==> src/rtl/bcd_scan_driver.sv <==
// bcd_scan_driver
//   Upstream feeder for a BCD-to-seven-segment decoder. Accepts a packed
//   multi-digit BCD word over valid/ready and double-buffers it. It drives one
//   digit at a time with a one-hot digit select, inserts dark guard slots
//   between digits, and swaps in new data only at frame boundaries.
//   Optional feature macro: BCD_SCAN_LEADING_ZERO_BLANK_EN (blank leading zeros).
module bcd_scan_driver #(
    parameter int NUM_DIGITS = 4,
    parameter int PRESCALE   = 1000,
    parameter int GUARD      = 2
) (
    input  logic                          clk,
    input  logic                          rst,
    input  logic                          load_valid,
    output logic                          load_ready,
    input  logic [4*NUM_DIGITS-1:0]       load_data,
    output logic [3:0]                    digit_bcd,
    output logic [NUM_DIGITS-1:0]         digit_sel,
    output logic [$clog2(NUM_DIGITS)-1:0] digit_idx,
    output logic                          frame_done,
    output logic                          err_bcd
);

    localparam int DATA_W  = 4 * NUM_DIGITS;
    localparam int IDX_W   = $clog2(NUM_DIGITS);
    localparam int CNT_MAX = (PRESCALE > GUARD) ? PRESCALE : GUARD;
    localparam int CNT_W   = $clog2(CNT_MAX + 1);

    localparam logic [IDX_W-1:0] LAST_IDX   = IDX_W'(NUM_DIGITS - 1);
    localparam logic [CNT_W-1:0] SCAN_LAST  = CNT_W'(PRESCALE - 1);
    // With GUARD=0 the guard state is never entered, so this value is unused.
    localparam logic [CNT_W-1:0] GUARD_LAST = CNT_W'(GUARD - 1);

    typedef enum logic [1:0] {
        S_IDLE,
        S_SCAN,
        S_GUARD
    } state_t;

    // Per-digit "may light" mask, computed once whenever the active buffer is
    // written: invalid nibbles are always dark, leading zeros optionally so.
    function automatic logic [NUM_DIGITS-1:0] show_mask(input logic [DATA_W-1:0] word);
        logic [NUM_DIGITS-1:0] mask;
        logic                  lit;
        mask = '0;
        lit  = 1'b0;
        for (int k = NUM_DIGITS - 1; k >= 0; k--) begin
`ifdef BCD_SCAN_LEADING_ZERO_BLANK_EN
            lit = lit | (word[4*k +: 4] != 4'd0) | (k == 0);
`else
            lit = 1'b1;
`endif
            mask[k] = lit & (word[4*k +: 4] <= 4'd9);
        end
        return mask;
    endfunction

    function automatic logic has_invalid(input logic [DATA_W-1:0] word);
        logic bad;
        bad = 1'b0;
        for (int k = 0; k < NUM_DIGITS; k++) begin
            bad = bad | (word[4*k +: 4] > 4'd9);
        end
        return bad;
    endfunction

    state_t                state_q;
    logic [CNT_W-1:0]      cnt_q;
    logic [IDX_W-1:0]      idx_q;
    logic [NUM_DIGITS-1:0] sel_q;
    logic [3:0]            bcd_q;
    logic                  frame_done_q;
    logic                  err_q;
    logic                  ready_q;
    logic [DATA_W-1:0]     active_q;
    logic [DATA_W-1:0]     shadow_q;
    logic                  shadow_full_q;
    logic [NUM_DIGITS-1:0] mask_q;

    logic                  accept;
    logic                  scan_end;
    logic                  guard_end;
    logic                  advance;
    logic                  wrap;
    logic                  swap;
    logic [IDX_W-1:0]      next_idx;
    logic [DATA_W-1:0]     next_active;
    logic [NUM_DIGITS-1:0] next_mask;
    logic [NUM_DIGITS-1:0] load_mask;
    logic                  shadow_full_d;

    // Slot sequencing decisions and the values the next digit slot will show.
    always_comb begin
        // NOTE: every combinational output gets a default first so no path
        // leaves a signal unassigned, which would otherwise infer a latch.
        accept        = load_valid & ready_q;
        scan_end      = 1'b0;
        guard_end     = 1'b0;
        advance       = 1'b0;
        wrap          = 1'b0;
        swap          = 1'b0;
        next_idx      = idx_q + IDX_W'(1);
        next_active   = active_q;
        next_mask     = mask_q;
        load_mask     = show_mask(load_data);
        shadow_full_d = shadow_full_q;

        scan_end  = (state_q == S_SCAN)  && (cnt_q == SCAN_LAST);
        guard_end = (state_q == S_GUARD) && (cnt_q == GUARD_LAST);
        advance   = (scan_end && (GUARD == 0)) || guard_end;
        wrap      = advance && (idx_q == LAST_IDX);
        swap      = wrap && shadow_full_q;

        if (wrap) begin
            next_idx = '0;
        end
        if (swap) begin
            next_active = shadow_q;
            next_mask   = show_mask(shadow_q);
        end

        // Shadow empties on a swap; otherwise it fills on any load accepted
        // outside IDLE (a swap and an accept cannot coincide: ready is low).
        if (swap) begin
            shadow_full_d = 1'b0;
        end else if (accept && (state_q != S_IDLE)) begin
            shadow_full_d = 1'b1;
        end
    end

    // Scan FSM with registered outputs, buffers and handshake state.
    always_ff @(posedge clk) begin
        // NOTE: sequential state uses non-blocking assignments only, so every
        // register samples pre-edge values regardless of statement order.
        if (rst) begin
            // NOTE: the data buffers are ordinary registers, not a RAM, and are
            // cleared here so a mid-frame reset discards all data in flight.
            state_q       <= S_IDLE;
            cnt_q         <= '0;
            idx_q         <= '0;
            sel_q         <= '0;
            bcd_q         <= '0;
            frame_done_q  <= 1'b0;
            err_q         <= 1'b0;
            ready_q       <= 1'b1;
            active_q      <= '0;
            shadow_q      <= '0;
            shadow_full_q <= 1'b0;
            mask_q        <= '0;
        end else begin
            frame_done_q  <= 1'b0;
            shadow_full_q <= shadow_full_d;
            ready_q       <= ~shadow_full_d;

            if (accept && has_invalid(load_data)) begin
                err_q <= 1'b1;
            end
            if (accept && (state_q != S_IDLE)) begin
                shadow_q <= load_data;
            end

            case (state_q)
                S_IDLE: begin
                    sel_q <= '0;
                    if (accept) begin
                        active_q <= load_data;
                        mask_q   <= load_mask;
                        state_q  <= S_SCAN;
                        cnt_q    <= '0;
                        idx_q    <= '0;
                        bcd_q    <= load_data[3:0];
                        sel_q    <= load_mask[0] ? NUM_DIGITS'(1) : '0;
                    end
                end

                S_SCAN, S_GUARD: begin
                    if (advance) begin
                        state_q  <= S_SCAN;
                        cnt_q    <= '0;
                        idx_q    <= next_idx;
                        bcd_q    <= next_active[4*next_idx +: 4];
                        sel_q    <= next_mask[next_idx] ? (NUM_DIGITS'(1) << next_idx) : '0;
                        active_q <= next_active;
                        mask_q   <= next_mask;
                        if (wrap) begin
                            frame_done_q <= 1'b1;
                        end
                    end else if (scan_end) begin
                        // Only reachable with GUARD>0: go dark, hold bcd/idx.
                        state_q <= S_GUARD;
                        cnt_q   <= '0;
                        sel_q   <= '0;
                    end else begin
                        cnt_q <= cnt_q + CNT_W'(1);
                    end
                end

                default: begin
                    state_q <= S_IDLE;
                end
            endcase
        end
    end

    assign load_ready = ready_q;
    assign digit_bcd  = bcd_q;
    assign digit_sel  = sel_q;
    assign digit_idx  = idx_q;
    assign frame_done = frame_done_q;
    assign err_bcd    = err_q;

endmodule
==> config.mk <==
export PLATFORM = ihp-sg13g2
export DESIGN_NAME = bcd_scan_driver
export DESIGN_NICKNAME = d
export VERILOG_FILES = /design/src/rtl/bcd_scan_driver.sv
export SDC_FILE = /design/constraint.sdc
export NUM_CORES = 1
export LEC_CHECK = 0
export CAP_MARGIN = 20
export CORE_MARGIN = 22
export CORE_UTILIZATION = 56
export CTS_BUF_LIST = sg13g2_buf_16
export DETAILED_ROUTE_END_ITERATION = 7
export DONT_BUFFER_PORTS = 1
export PLACE_DENSITY_LB_ADDON = 0.3
export SYNTH_ARGS = -nofsm -noshare
export SYNTH_HDL_FRONTEND = slang
export SYNTH_SLANG_ARGS = --single-unit
export TNS_END_PERCENT = 50
==> constraint.sdc <==
create_clock -name clk -period 1.2 [get_ports clk]
set_input_delay 0.24 -clock clk [delete_from_list [all_inputs] [get_ports clk]]
set_output_delay 0.24 -clock clk [all_outputs]
set_load 0.005 [all_outputs]
After elaboration in Yosys (flattened, before gate mapping)
Cells that the tools add are included.
- word-level logic and storage cells: 93
- output and inout port bits: 13
- register bits after elaboration: 62
- mux-type cells: 34
- magnitude comparators: 13
- bitwise operators: 7
- add/sub/neg operators: 2
- reductions and logical operators: 15
- shift operators: 2
- eq/ne operators: 8
- operators with widths (cell ; number):
    2-to-1 mux 16 bit ; 3
    less-or-equal comparator 4 bit, second input constant ; 8
    2-to-1 mux 4 bit ; 8
    one-hot mux 16 bit (2 select lines) ; 1
    2-to-1 mux 10 bit ; 3
    one-hot mux 4 bit (2 select lines) ; 3
    one-hot mux 10 bit (2 select lines) ; 1
    greater-than comparator 4 bit, second input constant ; 4
    variable part select 16 x 5 -> 4 bit ; 1
    2-to-1 mux 2 bit ; 6
    adder 10 x 1 -> 10 bit, second input constant ; 1
    == test 10 x 1 -> 1 bit, second input constant ; 1
    == test 10 bit, second input constant ; 1
    one-hot mux 2 bit (2 select lines) ; 2
    logical AND 1 bit ; 6
    2-to-1 mux 1 bit ; 6
    AND reduction 2 bit ; 3
    == test 2 bit, second input constant ; 2
    != test 2 bit, second input constant ; 2
    nonzero test 2 bit ; 2
    left shift 1 x 2 -> 4 bit, first input constant ; 1
    less-than comparator 2 x 3 -> 1 bit, second input constant ; 1
    != test 3 bit, second input constant ; 1
    NOT 1 bit ; 3
    9 further kinds ; 11

Depth between registers and ports, before layout
Gate-level depths: netlist of run 1.
- word-level depth: 10
- depth in mapped cells: 9

Worst setup path before layout of run 1
OpenSTA, ideal clock, no wires.
- path type: reg2reg
- start point: register state_q[0]
- end point: register sel_q[0], in the netlist digit_sel[0]
- slack: -51 ps
- stages on the path, launching flop included: 9
- arrival: 1112 ps
- path buffers: 2
- path through: dfrbpq_1 buf_8 nor4_2 and3_2 nand3_1 buf_4 mux2_1 nand4_1 a221oi_1
- word-level cells in the longest chain between the ends: 10
- elaborated cells between the ends (all ways): 19
- ends and longest elaborated chain (item ; RTL line ; source):
    start, declared ; 67 ; state_t state_q;
    start signal, assigned ; 138 ; state_q <= S_IDLE;
    start signal, assigned ; 168 ; state_q <= S_SCAN;
    start signal, assigned ; 178 ; state_q <= S_SCAN;
    == test 2 bit ; 109, 162 ;
    logical AND 1 bit ; 109 ; guard_end = (state_q == S_GUARD) && (cnt_q == GUARD_LAST);
    logical AND 1 bit ; 111 ; wrap = advance && (idx_q == LAST_IDX);
    logical AND 1 bit ; 112 ; swap = wrap && shadow_full_q;
    2-to-1 mux 4 bit ; 117 ; if (swap) begin
    binary-select mux 1 bit (select 2 bit) ; 182 ; sel_q <= next_mask[next_idx] ? (NUM_DIGITS'(1) << next_idx) : '0;
    2-to-1 mux 1 bit (implied by the code) ; 182 ;
    2-to-1 mux 4 bit ; 182 ;
    2-to-1 mux 4 bit ; 177 ; if (advance) begin
    one-hot mux 4 bit (2 select lines) ; 162 ; case (state_q)
    end signal, assigned ; 172 ; sel_q <= load_mask[0] ? NUM_DIGITS'(1) : '0;
    end signal, assigned ; 182 ;
    end, declared ; 70 ; logic [NUM_DIGITS-1:0] sel_q;
Parallel ways exist; a longest one is shown, timed or not. The select of a mux whose other input is x is not followed.
A chain may end at the register's enable or synchronous reset.

Worst setup path in the final report of run 1
- start point: register cnt_q[7]
- end point: register bcd_q[3], in the netlist digit_bcd[3]
- word-level cells in the longest chain between the ends: 8
- elaborated cells between the ends (all ways): 11
- ends and longest elaborated chain (item ; RTL line ; source):
    start, declared ; 68 ; logic [CNT_W-1:0] cnt_q;
    start signal, assigned ; 194 ; cnt_q <= cnt_q + CNT_W'(1);
    == test 10 x 1 -> 1 bit (*) ; 109 ;
    logical AND 1 bit (*) ; 109 ;
    logical AND 1 bit ; 111 ;
    logical AND 1 bit ; 112 ;
    2-to-1 mux 16 bit ; 117 ;
    variable part select 16 x 5 -> 4 bit ; 181 ; bcd_q <= next_active[4*next_idx +: 4];
    2-to-1 mux 4 bit ; 177 ;
    one-hot mux 4 bit (2 select lines) ; 162 ;
    end signal, assigned ; 171 ; bcd_q <= load_data[3:0];
    end signal, assigned ; 181 ;
    end, declared ; 71 ; logic [3:0] bcd_q;
Mark *: on every way between the ends. The rest lies on a longest branch, timed or not. The select of a mux whose other input is x is not followed.

==> results of run 1 <==
path summary, 6_finish.rpt:
path | start | end | slack, ps | depth (start not counted)
min reg2reg | err_bcd | err_bcd | 300 | 2
min | rst | err_bcd | 80 | 1
max reg2reg | cnt_q[7] | digit_bcd[3] | -90 | 7
max | cnt_q[7] | digit_bcd[3] | -90 | 7
what timing repair did:
action	in CTS	in global routing
pin swaps	12	17
setup buffers	6	10
endpoints found under the setup margin	27	45
resized for setup	12	19
hold buffers	0	0
flip-flops by register name, summed over array words and instances (netlist names):
signal and cells:
digit_idx 2, shadow_full_q 1, mask_q 4, load_ready 1, active_q 16, state_q 2, digit_sel 4, cnt_q 10
digit_bcd 4, err_bcd 1, frame_done 1, shadow_q 16
cell usage in the layout (no fill, tap or decap), drive strengths merged:
cell / netlist / layout
buf: 23 / 95
mux2: 12 / 12
nand3: 4 / 4
nand4: 7 / 7
a221oi: 5 / 5
nor2: 24 / 24
or3: 1 / 1
nor4: 5 / 5
a21o: 2 / 2
a21oi: 58 / 58
nand2: 50 / 50
inv: 18 / 20
xnor2: 7 / 7
and2: 7 / 7
o21ai: 54 / 54
and3: 1 / 1
or2: 1 / 1
a22oi: 1 / 1
tiehi: 1 / 62
nor3: 11 / 11
xor2: 3 / 3
nand2b: 18 / 18
nand3b: 2 / 2
dfrbpq: 62 / 62
layer usage:
layer | GRT usage [%] | routed length (um) | vias up
Metal5 | 0 | 18 | -
Metal2 | 22.7 | 6760 | 1404
Metal1 | - | - | 1557
Metal3 | 11.6 | 4990 | 151
Metal4 | 0.128 | 921 | 2
area by class of cell:
cell class	count	area, um^2	share of cell area, %
timing repair buffer	78	780	9.92
inverter	18	98.0	1.25
multi-input combinational	273	2710	34.5
tie	62	450	5.72
clock buffer	17	771	9.81
sequential	62	3040	38.7
clock inverter	2	10.9	0.138
power by group:
group	switching [mW]	internal [mW]
clock network	0.737	2.04
logic	0.229	0.166
registers	0.0516	2.94
through the flow:
| stage | cells | setup slack [ps] | instance area, um^2 | hold slack (ps) | setup TNS [ps] |
|---|---|---|---|---|---|
| floorplan | 438 | -0.491 | 6460 | 269 | -0.491 |
| global placement | 477 | -63.1 | 6820 | 286 | -170 |
| detailed placement | 477 | -94.8 | 6820 | 303 | -562 |
| CTS | 502 | -101 | 7710 | 85.8 | -1110 |
| global route | 512 | -194 | 7860 | 78.8 | -3780 |
| finish | 512 | -92.7 | 7860 | 83.7 | -830 |
cell families (layout without fill, tap and decap cells):
kind of cell           count (synthesis)  count (layout)  synth area share (%)
AO/OA/AOI/OAI                        120             120                  18.9
buffers and inverters                 41             115                  5.76
AND/OR/NAND/NOR                      131             131                  18.7
other                                  1              62                 0.121
flip-flops                            62              62                  50.5
XOR/XNOR                              10              10                  2.41
multiplexers                          12              12                  3.62
==> qor.txt, run 1 <==
Status -> finished, violations left
Failing checks -> max-fanout violations, negative setup slack
Post-DP HPWL -> 9390 um
H-tree Lvls -> 4
Ys Warns -> 1
Largest net degree at the start of global routing -> 30
Fin. max-slew vios -> 0
Crit-path max cell delay -> 220 ps
Via density -> 6.08
Full die area -> 21,800 um^2
Max VDD drop -> 11,800 uV
Tap Cells -> 0
Die H -> 148 um
Cell Chain, Critical Path -> nor4_2, and3_2, nand3_1, buf_4, mux2_1, a221oi_1, a21oi_1
TritonRoute pass-1 iters -> 4
Fraction of layout cells with a size suffix above 1 -> 13.7%
Cell taking the most area after synthesis -> dfrbpq_1
TritonCTS Buffers -> 17
Residual DRC -> 0
Num ports -> 32
Fillers -> 456
Post-Route Utilization -> 74.7%
Data arrival, critical path -> 1380 ps
Register area share after synthesis -> 50.5%
Crit path buffers/inverters -> 1
Overflow after GRT -> 0
CTS root buf -> buf_16
Critical path class -> register to register
Slew @ Worst Pin -> 255 ps
Vias post-DR -> 3,114
Vias in the first global route -> 2,996
Synth Instances -> 377
Design Power -> 6.17 mW
Final Hold Vio Count -> 0
Max Freq -> 774 MHz
Die X -> 148 um
CP max stage cell -> a221oi_1
Core area -> 10,500 um^2
Yosys reg bits -> 62
Count leader, synth -> dfrbpq_1
Worst setup margin -> -92.7 ps
GRT Total Usage -> 8.25%
CP Capture Type -> register
Min Tclk post-route -> 1290 ps
Final period util -> 108%
CTS tree -> done
CP Max Fanout -> 5
RSZ-0062 raised after global routing -> true
Detail Route Antenna Nets -> 0
Max-fanout violation count -> 1
Clock sinks -> 62
Clk slew on worst S/H paths -> 20 ps
Drt total wl -> 12,700 um
Slew HR -> 89.8%
WL/cell -> 24.8 um
DR iter-0 viols -> 254
Mean Syn Cell Area -> 16.0 um^2
Lkg Pwr -> 222 nW
Initial antenna violation count -> 0
Worst min path class -> input pin to register
Synth cell types -> 30
First-pass GRT wire length -> 19,700 um
Port Buffers -> 0
Startpoint types -> register
Antenna diodes -> 0
Final setup violation count -> 27
Initial Util -> 57.1%
Worst EP required -> 1290 ps
Worst-Skew Late Latency -> 210 ps
Final net count -> 531
Synth top area cells -> dfrbpq_1 (50%), a21oi_1 (8.4%), o21ai_1 (8.1%), nand2_1 (5.9%), mux2_1 (3.6%)
CP delay by family, top -> simple AND/OR/NAND/NOR gates
Max-Cap Viols -> 0
Area share of the largest cell type after synthesis -> 50.5%
Main flop type after synthesis -> dfrbpq_1
Setup Skew -> 8.98 ps
Synthesized cell area -> 6020 um^2
GP Congestion -> 0.495
Site Rows -> 27
P&R area growth vs syn -> 30.7%
Pwr Density -> 785 nW/um^2
CTS max path bufs -> 2
Synth top cells by count -> dfrbpq_1 (62), a21oi_1 (56), o21ai_1 (54), nand2_1 (49), nor2_1 (24)
Note: power is estimated with default switching activity, not from simulation.
==> run 2: changes to the inputs <==
==> constraint.sdc (replaced) <==
create_clock -name clk -period 1.2 [get_ports clk]
set_input_delay 0.06 -clock clk [delete_from_list [all_inputs] [get_ports clk]]
set_output_delay 0.06 -clock clk [all_outputs]
set_load 0.005 [all_outputs]
==> qor.txt, run 2 (synthesis results as in run 1) <==
Status -> finished, violations left (unchanged)
Failing checks -> max-fanout violations, negative setup slack (unchanged)
Psw -> 1.03 mW (was 1.02 mW)
Switching part of the total -> 16.6% (was 16.5%)
Post-Route Utilization -> 76.6% (was 74.7%)
Most frequent cells in the layout -> tiehi (62), dfrbpq_1 (59), o21ai_1 (54), buf_1 (54), a21oi_1 (51) (was tiehi (62), dfrbpq_1 (60), o21ai_1 (54))
TritonRoute pass-1 iters -> 4 (unchanged)
Cell Chain, Critical Path -> nor4_2, and3_2, nand3_1, buf_4, buf_1, mux2_1, nand4_1, o21ai_1 (was nor4_2, and3_2, nand3_1, buf_4, mux2_1, a221oi_1, a21oi_1)
CTS max path bufs -> 2 (unchanged)
Clk slew on worst S/H paths -> 20 ps (about the same)
Full die area -> 21,800 um^2 (unchanged)
GP Congestion -> 0.493 (was 0.495)
Design Power -> 6.21 mW (was 6.17 mW)
Startpoint types -> register (unchanged)
Site Rows -> 27 (unchanged)
Worst EP required -> 1280 ps (was 1290 ps)
Fraction of layout cells with a size suffix above 1 -> 11.6% (was 13.7%)
Slew @ Worst Pin -> 261 ps (was 255 ps)
Max VDD drop -> 7920 uV (was 11,800 uV)
Worst min path class -> input pin to register (unchanged)
TritonCTS Buffers -> 17 (unchanged)
Detail Route Antenna Nets -> 0 (unchanged)
Max-fanout violation count -> 1 (unchanged)
CP max stage cell -> dfrbpq_2 (was a221oi_1)
Min Tclk post-route -> 1350 ps (was 1290 ps)
Data arrival, critical path -> 1430 ps (was 1380 ps)
Top flop regs -> active_q (16), shadow_q (16), cnt_q (10) (unchanged)
Post-DP HPWL -> 9210 um (was 9390 um)
R2r worst-path depth -> 8 (was 7)
Worst-Skew Late Latency -> 210 ps (about the same)
Fin. max-slew vios -> 0 (unchanged)
H-tree Lvls -> 4 (unchanged)
Setup Skew -> 3.45 ps (was 8.98 ps)
Residual DRC -> 0 (unchanged)
Final setup violation count -> 25 (was 27)
Int Pwr -> 5.18 mW (was 5.15 mW)
Startpoint of the worst hold path -> load_data[4] (was rst)
RSZ-0062 raised after global routing -> true (unchanged)
Reg2reg start -> cnt_q[7] (unchanged)
Die X -> 148 um (unchanged)
Vias post-DR -> 3,132 (was 3,114)
Antenna diodes -> 0 (unchanged)
Crit-path max cell delay -> 180 ps (was 220 ps)
Vias in the first global route -> 3,176 (was 2,996)
Fin Setup TNS -> -1760 ps (was -830 ps)
Seq. cell area -> 3040 um^2 (about the same)
Drt total wl -> 13,000 um (was 12,700 um)
Initial antenna violation count -> 0 (unchanged)
Num ports -> 32 (unchanged)
GRT Total Usage -> 8.34% (was 8.25%)
Seq pwr share -> 48.3% (was 48.6%)
Critical path class -> register to register (unchanged)
Final net count -> 547 (was 531)
Tap Cells -> 0 (unchanged)
Metal4 wire len -> 688 um (was 921 um)
CTS tree -> done (unchanged)
CP Capture Type -> register (unchanged)
Multi-input logic area -> 2690 um^2 (was 2710 um^2)
Fillers -> 430 (was 456)
Wl on Metal2 -> 6980 um (was 6760 um)
Initial Util -> 57.1% (unchanged)
Final period util -> 112% (was 108%)
Largest net degree at the start of global routing -> 26 (was 30)
Final Hold Vio Count -> 0 (unchanged)
Worst setup margin -> -149 ps (was -92.7 ps)
First-pass GRT wire length -> 20,200 um (was 19,700 um)
Slew HR -> 89.6% (was 89.8%)
R2R Setup Slk -> -150 ps (was -90 ps)
Reg-to-reg critical path endpoint -> digit_sel[2] (was digit_bcd[3])
Port Buffers -> 0 (unchanged)
Max-Cap Viols -> 0 (unchanged)
WL/cell -> 24.5 um (was 24.8 um)
Clock sinks -> 62 (unchanged)
CP delay by family, top -> simple AND/OR/NAND/NOR gates (unchanged)
Hold Path Depth -> 3 (was 1)
Metal3 wire length -> 5280 um (was 4990 um)
Crit path buffers/inverters -> 2 (was 1)
Via density -> 5.93 (was 6.08)
Overflow after GRT -> 0 (unchanged)
DR iter-0 viols -> 209 (was 254)
Die H -> 148 um (unchanged)
Core area -> 10,500 um^2 (unchanged)
Clock power frac -> 44.8% (was 45.0%)
Combinational power share -> 6.9% (was 6.4%)
Lkg Pwr -> 219 nW (was 222 nW)
CTS root buf -> buf_16 (unchanged)
Pwr Density -> 769 nW/um^2 (was 785 nW/um^2)
Max Freq -> 741 MHz (was 774 MHz)
CP Max Fanout -> 6 (was 5)
Endpoint of the worst hold path -> active_q[4] (was err_bcd)
P&R area growth vs syn -> 34.0% (was 30.7%)
Most common cell after layout, fill and taps aside -> tiehi (unchanged)
run 2: layout make-up:
class | instances | area share (%)
Clock inverter | 2 | 0.135
Clock buffer | 17 | 9.56
Multi-Input combinational cell | 273 | 33.3
Timing Repair Buffer | 94 | 12.4
Inverter | 18 | 1.21
Sequential cell | 62 | 37.7
Tie cell | 62 | 5.58
run 2: worst max path at each step:
stage / from / endpoint / slack (ps) / depth (start not counted)
2_1_floorplan: state_q[0] / digit_sel[2] / -0.5 / 9
4_1_cts: state_q[0] / digit_bcd[0] / -130 / 8
3_5_place_dp: cnt_q[7] / digit_bcd[3] / -140 / 7
3_3_place_gp: cnt_q[7] / digit_bcd[0] / -60 / 8
5_1_grt: cnt_q[7] / digit_sel[2] / -220 / 8
6_report: cnt_q[7] / digit_sel[2] / -150 / 8
run 2: routing by layer:
layer / vias to the layer above / share of wire, % / track usage (%)
Metal1: 1581 / - / -
Metal3: 120 / 41 / 12.1
Metal2: 1431 / 54 / 22.5
Metal4: 0 / 5.3 / 0.0855
Metal5: - / 0 / 0
run 2: what timing repair did:
action / 4_1_cts / 5_1_grt
setup buffers: 5 / 4
hold buffers: 17 / 1
pin swaps: 11 / 11
setup endpoints to repair: 28 / 45
endpoints found under the hold margin: 25 / 1
gates resized for setup: 8 / 14
run 2: worst reg2reg max path, stage delays in order, from the launching register on:
cell and delay [ps]:
dfrbpq_2 180, nor4_2 130, and3_2 160, nand3_1 140, buf_4 140, buf_1 80
mux2_1 160, nand4_1 160, o21ai_1 60
run 2: power groups by stage:
stage                     Clock [mW]  Combinational [mW]  Sequential (mW)
after floorplan                    0               0.249             3.00
after global placement             0               0.340             3.01
after detailed placement           0               0.349             3.02
after CTS                       2.79               0.403             3.00
after global routing            2.87               0.470             3.01
final                           2.78               0.430             3.00
run 2: metrics by stage:
step	instance area (um^2)	instances	worst slack (ps)	hold slack, ps
4_1_cts	7950	519	-135	12.5
3_5_place_dp	6810	478	-143	138
3_3_place_gp	6810	478	-59.0	134
6_report	8070	528	-149	48.6
2_1_floorplan	6460	438	-0.491	166
5_1_grt	8070	528	-217	44.9
==> run 3: changes to the inputs <==
Settings changed: PLACE_DENSITY set to 0.76, PLACE_DENSITY_LB_ADDON 0.3 to unset.
==> qor.txt, run 3 (synthesis results as in run 1) <==
Combinational power share -> 6.7% (was 6.9%)
CTS root buf -> buf_16 (unchanged)
CTS tree -> done (unchanged)
Initial Util -> 57.1% (unchanged)
Full die area -> 21,800 um^2 (unchanged)
Switching part of the total -> 16.6% (about the same)
CP Max Fanout -> 8 (was 6)
CP max stage cell -> dfrbpq_1 (was dfrbpq_2)
Top flop regs -> active_q (16), shadow_q (16), cnt_q (10) (unchanged)
Final setup violation count -> 29 (was 25)
Worst setup margin -> -168 ps (was -149 ps)
Status -> finished, violations left (unchanged)
Most used routing layer -> Metal2 (unchanged)
Fraction of layout cells with a size suffix above 1 -> 8.99% (was 11.6%)
GR Util Metal4 -> 0% (was 0.0855%)
Setup Skew -> 4.92 ps (was 3.45 ps)
GP Congestion -> 0.488 (was 0.493)
Port Buffers -> 0 (unchanged)
Final Hold Vio Count -> 0 (unchanged)
First-pass GRT wire length -> 19,600 um (was 20,200 um)
Worst EP required -> 1280 ps (about the same)
Pwr Density -> 777 nW/um^2 (was 769 nW/um^2)
WL/cell -> 24.5 um (about the same)
Tap Cells -> 0 (unchanged)
Post-CTS Setup Bufs -> 0 (was 5)
Failing checks -> max-fanout violations, negative setup slack (unchanged)
CTS max path bufs -> 2 (unchanged)
Max VDD drop -> 8310 uV (was 7920 uV)
Final period util -> 114% (was 112%)
Vias post-DR -> 3,198 (was 3,132)
P&R area growth vs syn -> 32.6% (was 34.0%)
DR iter-0 viols -> 309 (was 209)
Fin. max-slew vios -> 0 (unchanged)
CP delay by family, top -> simple AND/OR/NAND/NOR gates (unchanged)
Placed cells -> 482 (was 478)
Cell Chain, Critical Path -> nor4_2, and3_2, nand3_1, buf_4, buf_16, a21oi_2, buf_1, o21ai_1, a21oi_1 (was nor4_2, and3_2, nand3_1, buf_4, buf_1, mux2_1, nand4_1, o21ai_1)
Max-fanout violation count -> 1 (unchanged)
Detail Route Antenna Nets -> 0 (unchanged)
Startpoint types -> register (unchanged)
Residual DRC -> 0 (unchanged)
Seq pwr share -> 48.4% (was 48.3%)
Crit path buffers/inverters -> 3 (was 2)
Drt total wl -> 12,800 um (was 13,000 um)
Via density -> 6.11 (was 5.93)
Worst-Skew Late Latency -> 210 ps (about the same)
Psw -> 1.03 mW (about the same)
Final net count -> 542 (was 547)
CP Capture Type -> register (unchanged)
Overflow after GRT -> 0 (unchanged)
RSZ-0062 raised after global routing -> true (unchanged)
Slew @ Worst Pin -> 263 ps (was 261 ps)
Data arrival, critical path -> 1450 ps (was 1430 ps)
GRT Total Usage -> 8.20% (was 8.34%)
Final std cells w/o fill -> 523 (was 528)
TritonCTS Buffers -> 17 (unchanged)
Most frequent cells in the layout -> dfrbpq_1 (62), tiehi (62), a21oi_1 (55) (was tiehi (62), dfrbpq_1 (59), o21ai_1 (54), buf_1 (54), a21oi_1 (51))
Crit-path max cell delay -> 180 ps (about the same)
Fillers -> 453 (was 430)
TritonRoute pass-1 iters -> 5 (was 4)
Lkg Pwr -> 219 nW (about the same)
Num ports -> 32 (unchanged)
GR Metal2 Demand/Resource -> 22.7% (was 22.5%)
Site Rows -> 27 (unchanged)
Die X -> 148 um (unchanged)
Post-DP HPWL -> 9300 um (was 9210 um)
Max-Cap Viols -> 0 (unchanged)
Largest net degree at the start of global routing -> 26 (unchanged)
Vias in the first global route -> 3,070 (was 3,176)
H-tree Lvls -> 4 (unchanged)
Critical path class -> register to register (unchanged)
Min Tclk post-route -> 1370 ps (was 1350 ps)
Setup Slack @ Placement -> -131 ps (was -143 ps)
Antenna diodes -> 0 (unchanged)
Metal3 Use GR -> 11.5% (was 12.1%)
Clock power frac -> 44.9% (was 44.8%)
Clock sinks -> 62 (unchanged)
Die H -> 148 um (unchanged)
Int Pwr -> 5.17 mW (was 5.18 mW)
Worst min path class -> input pin to register (unchanged)
Max Freq -> 731 MHz (was 741 MHz)
Slew HR -> 89.5% (was 89.6%)
Initial antenna violation count -> 0 (unchanged)
Core area -> 10,500 um^2 (unchanged)
WHS -> 30.9 ps (was 48.6 ps)
Clk slew on worst S/H paths -> 20 ps (about the same)
==> run 3: cell types whose count changed in the layout (fill, tap and decap cells not counted), sizes merged <==
cell,before,now
buf,93,88
==> run 3: through the flow <==
step	instance area [um^2]	util [%]	total power, mW	TNS [ps]
6_report	7980	75.7	6.20	-2690
5_1_grt	7980	75.7	6.35	-6290
4_1_cts	7920	75.2	6.20	-2910
3_5_place_dp	6820	64.8	3.36	-2210
3_3_place_gp	6820	64.8	3.35	-673
2_1_floorplan	6460	-	3.24	-0.491
==> run 3: layer usage <==
layer,part of all wire [%],vias to the layer above,routed length [um]
Metal1,-,1580,-
Metal2,54,1460,6940
Metal3,39,144,5050
Metal4,6.0,14,772
Metal5,0.45,-,58
==> run 3: layout make-up <==
type	count	area [um^2]	share of cell area, %
clock inverter	2	10.9	0.136
sequential	62	3040	38.1
tie	62	450	5.64
inverter	18	98.0	1.23
clock buffer	17	771	9.67
multi-input combinational	273	2650	33.3
timing repair buffer	89	956	12.0
==> run 3: power groups by stage <==
stage,Clock [mW],Combinational [mW],Sequential [mW]
after detailed placement,0,0.346,3.02
after global routing,2.89,0.454,3.01
after floorplan,0,0.249,3.00
after global placement,0,0.335,3.01
final,2.78,0.415,3.00
after CTS,2.80,0.399,3.00
==> run 3: path summary, 6_finish.rpt <==
check | from | end | slack, ps | depth (start not counted)
min reg2reg | shadow_q[0] | shadow_q[0] | 300 | 2
max | state_q[0] | active_q[10] | -170 | 9
max reg2reg | state_q[0] | active_q[10] | -170 | 9
min | rst | digit_sel[1] | 30 | 2
==> run 3: repair_timing <==
item / CTS / global route
pin swaps: 6 / 2
hold buffers: 17 / 1
gates resized for setup: 5 / 3
setup endpoints to repair: 43 / 54
hold endpoints to repair: 25 / 2
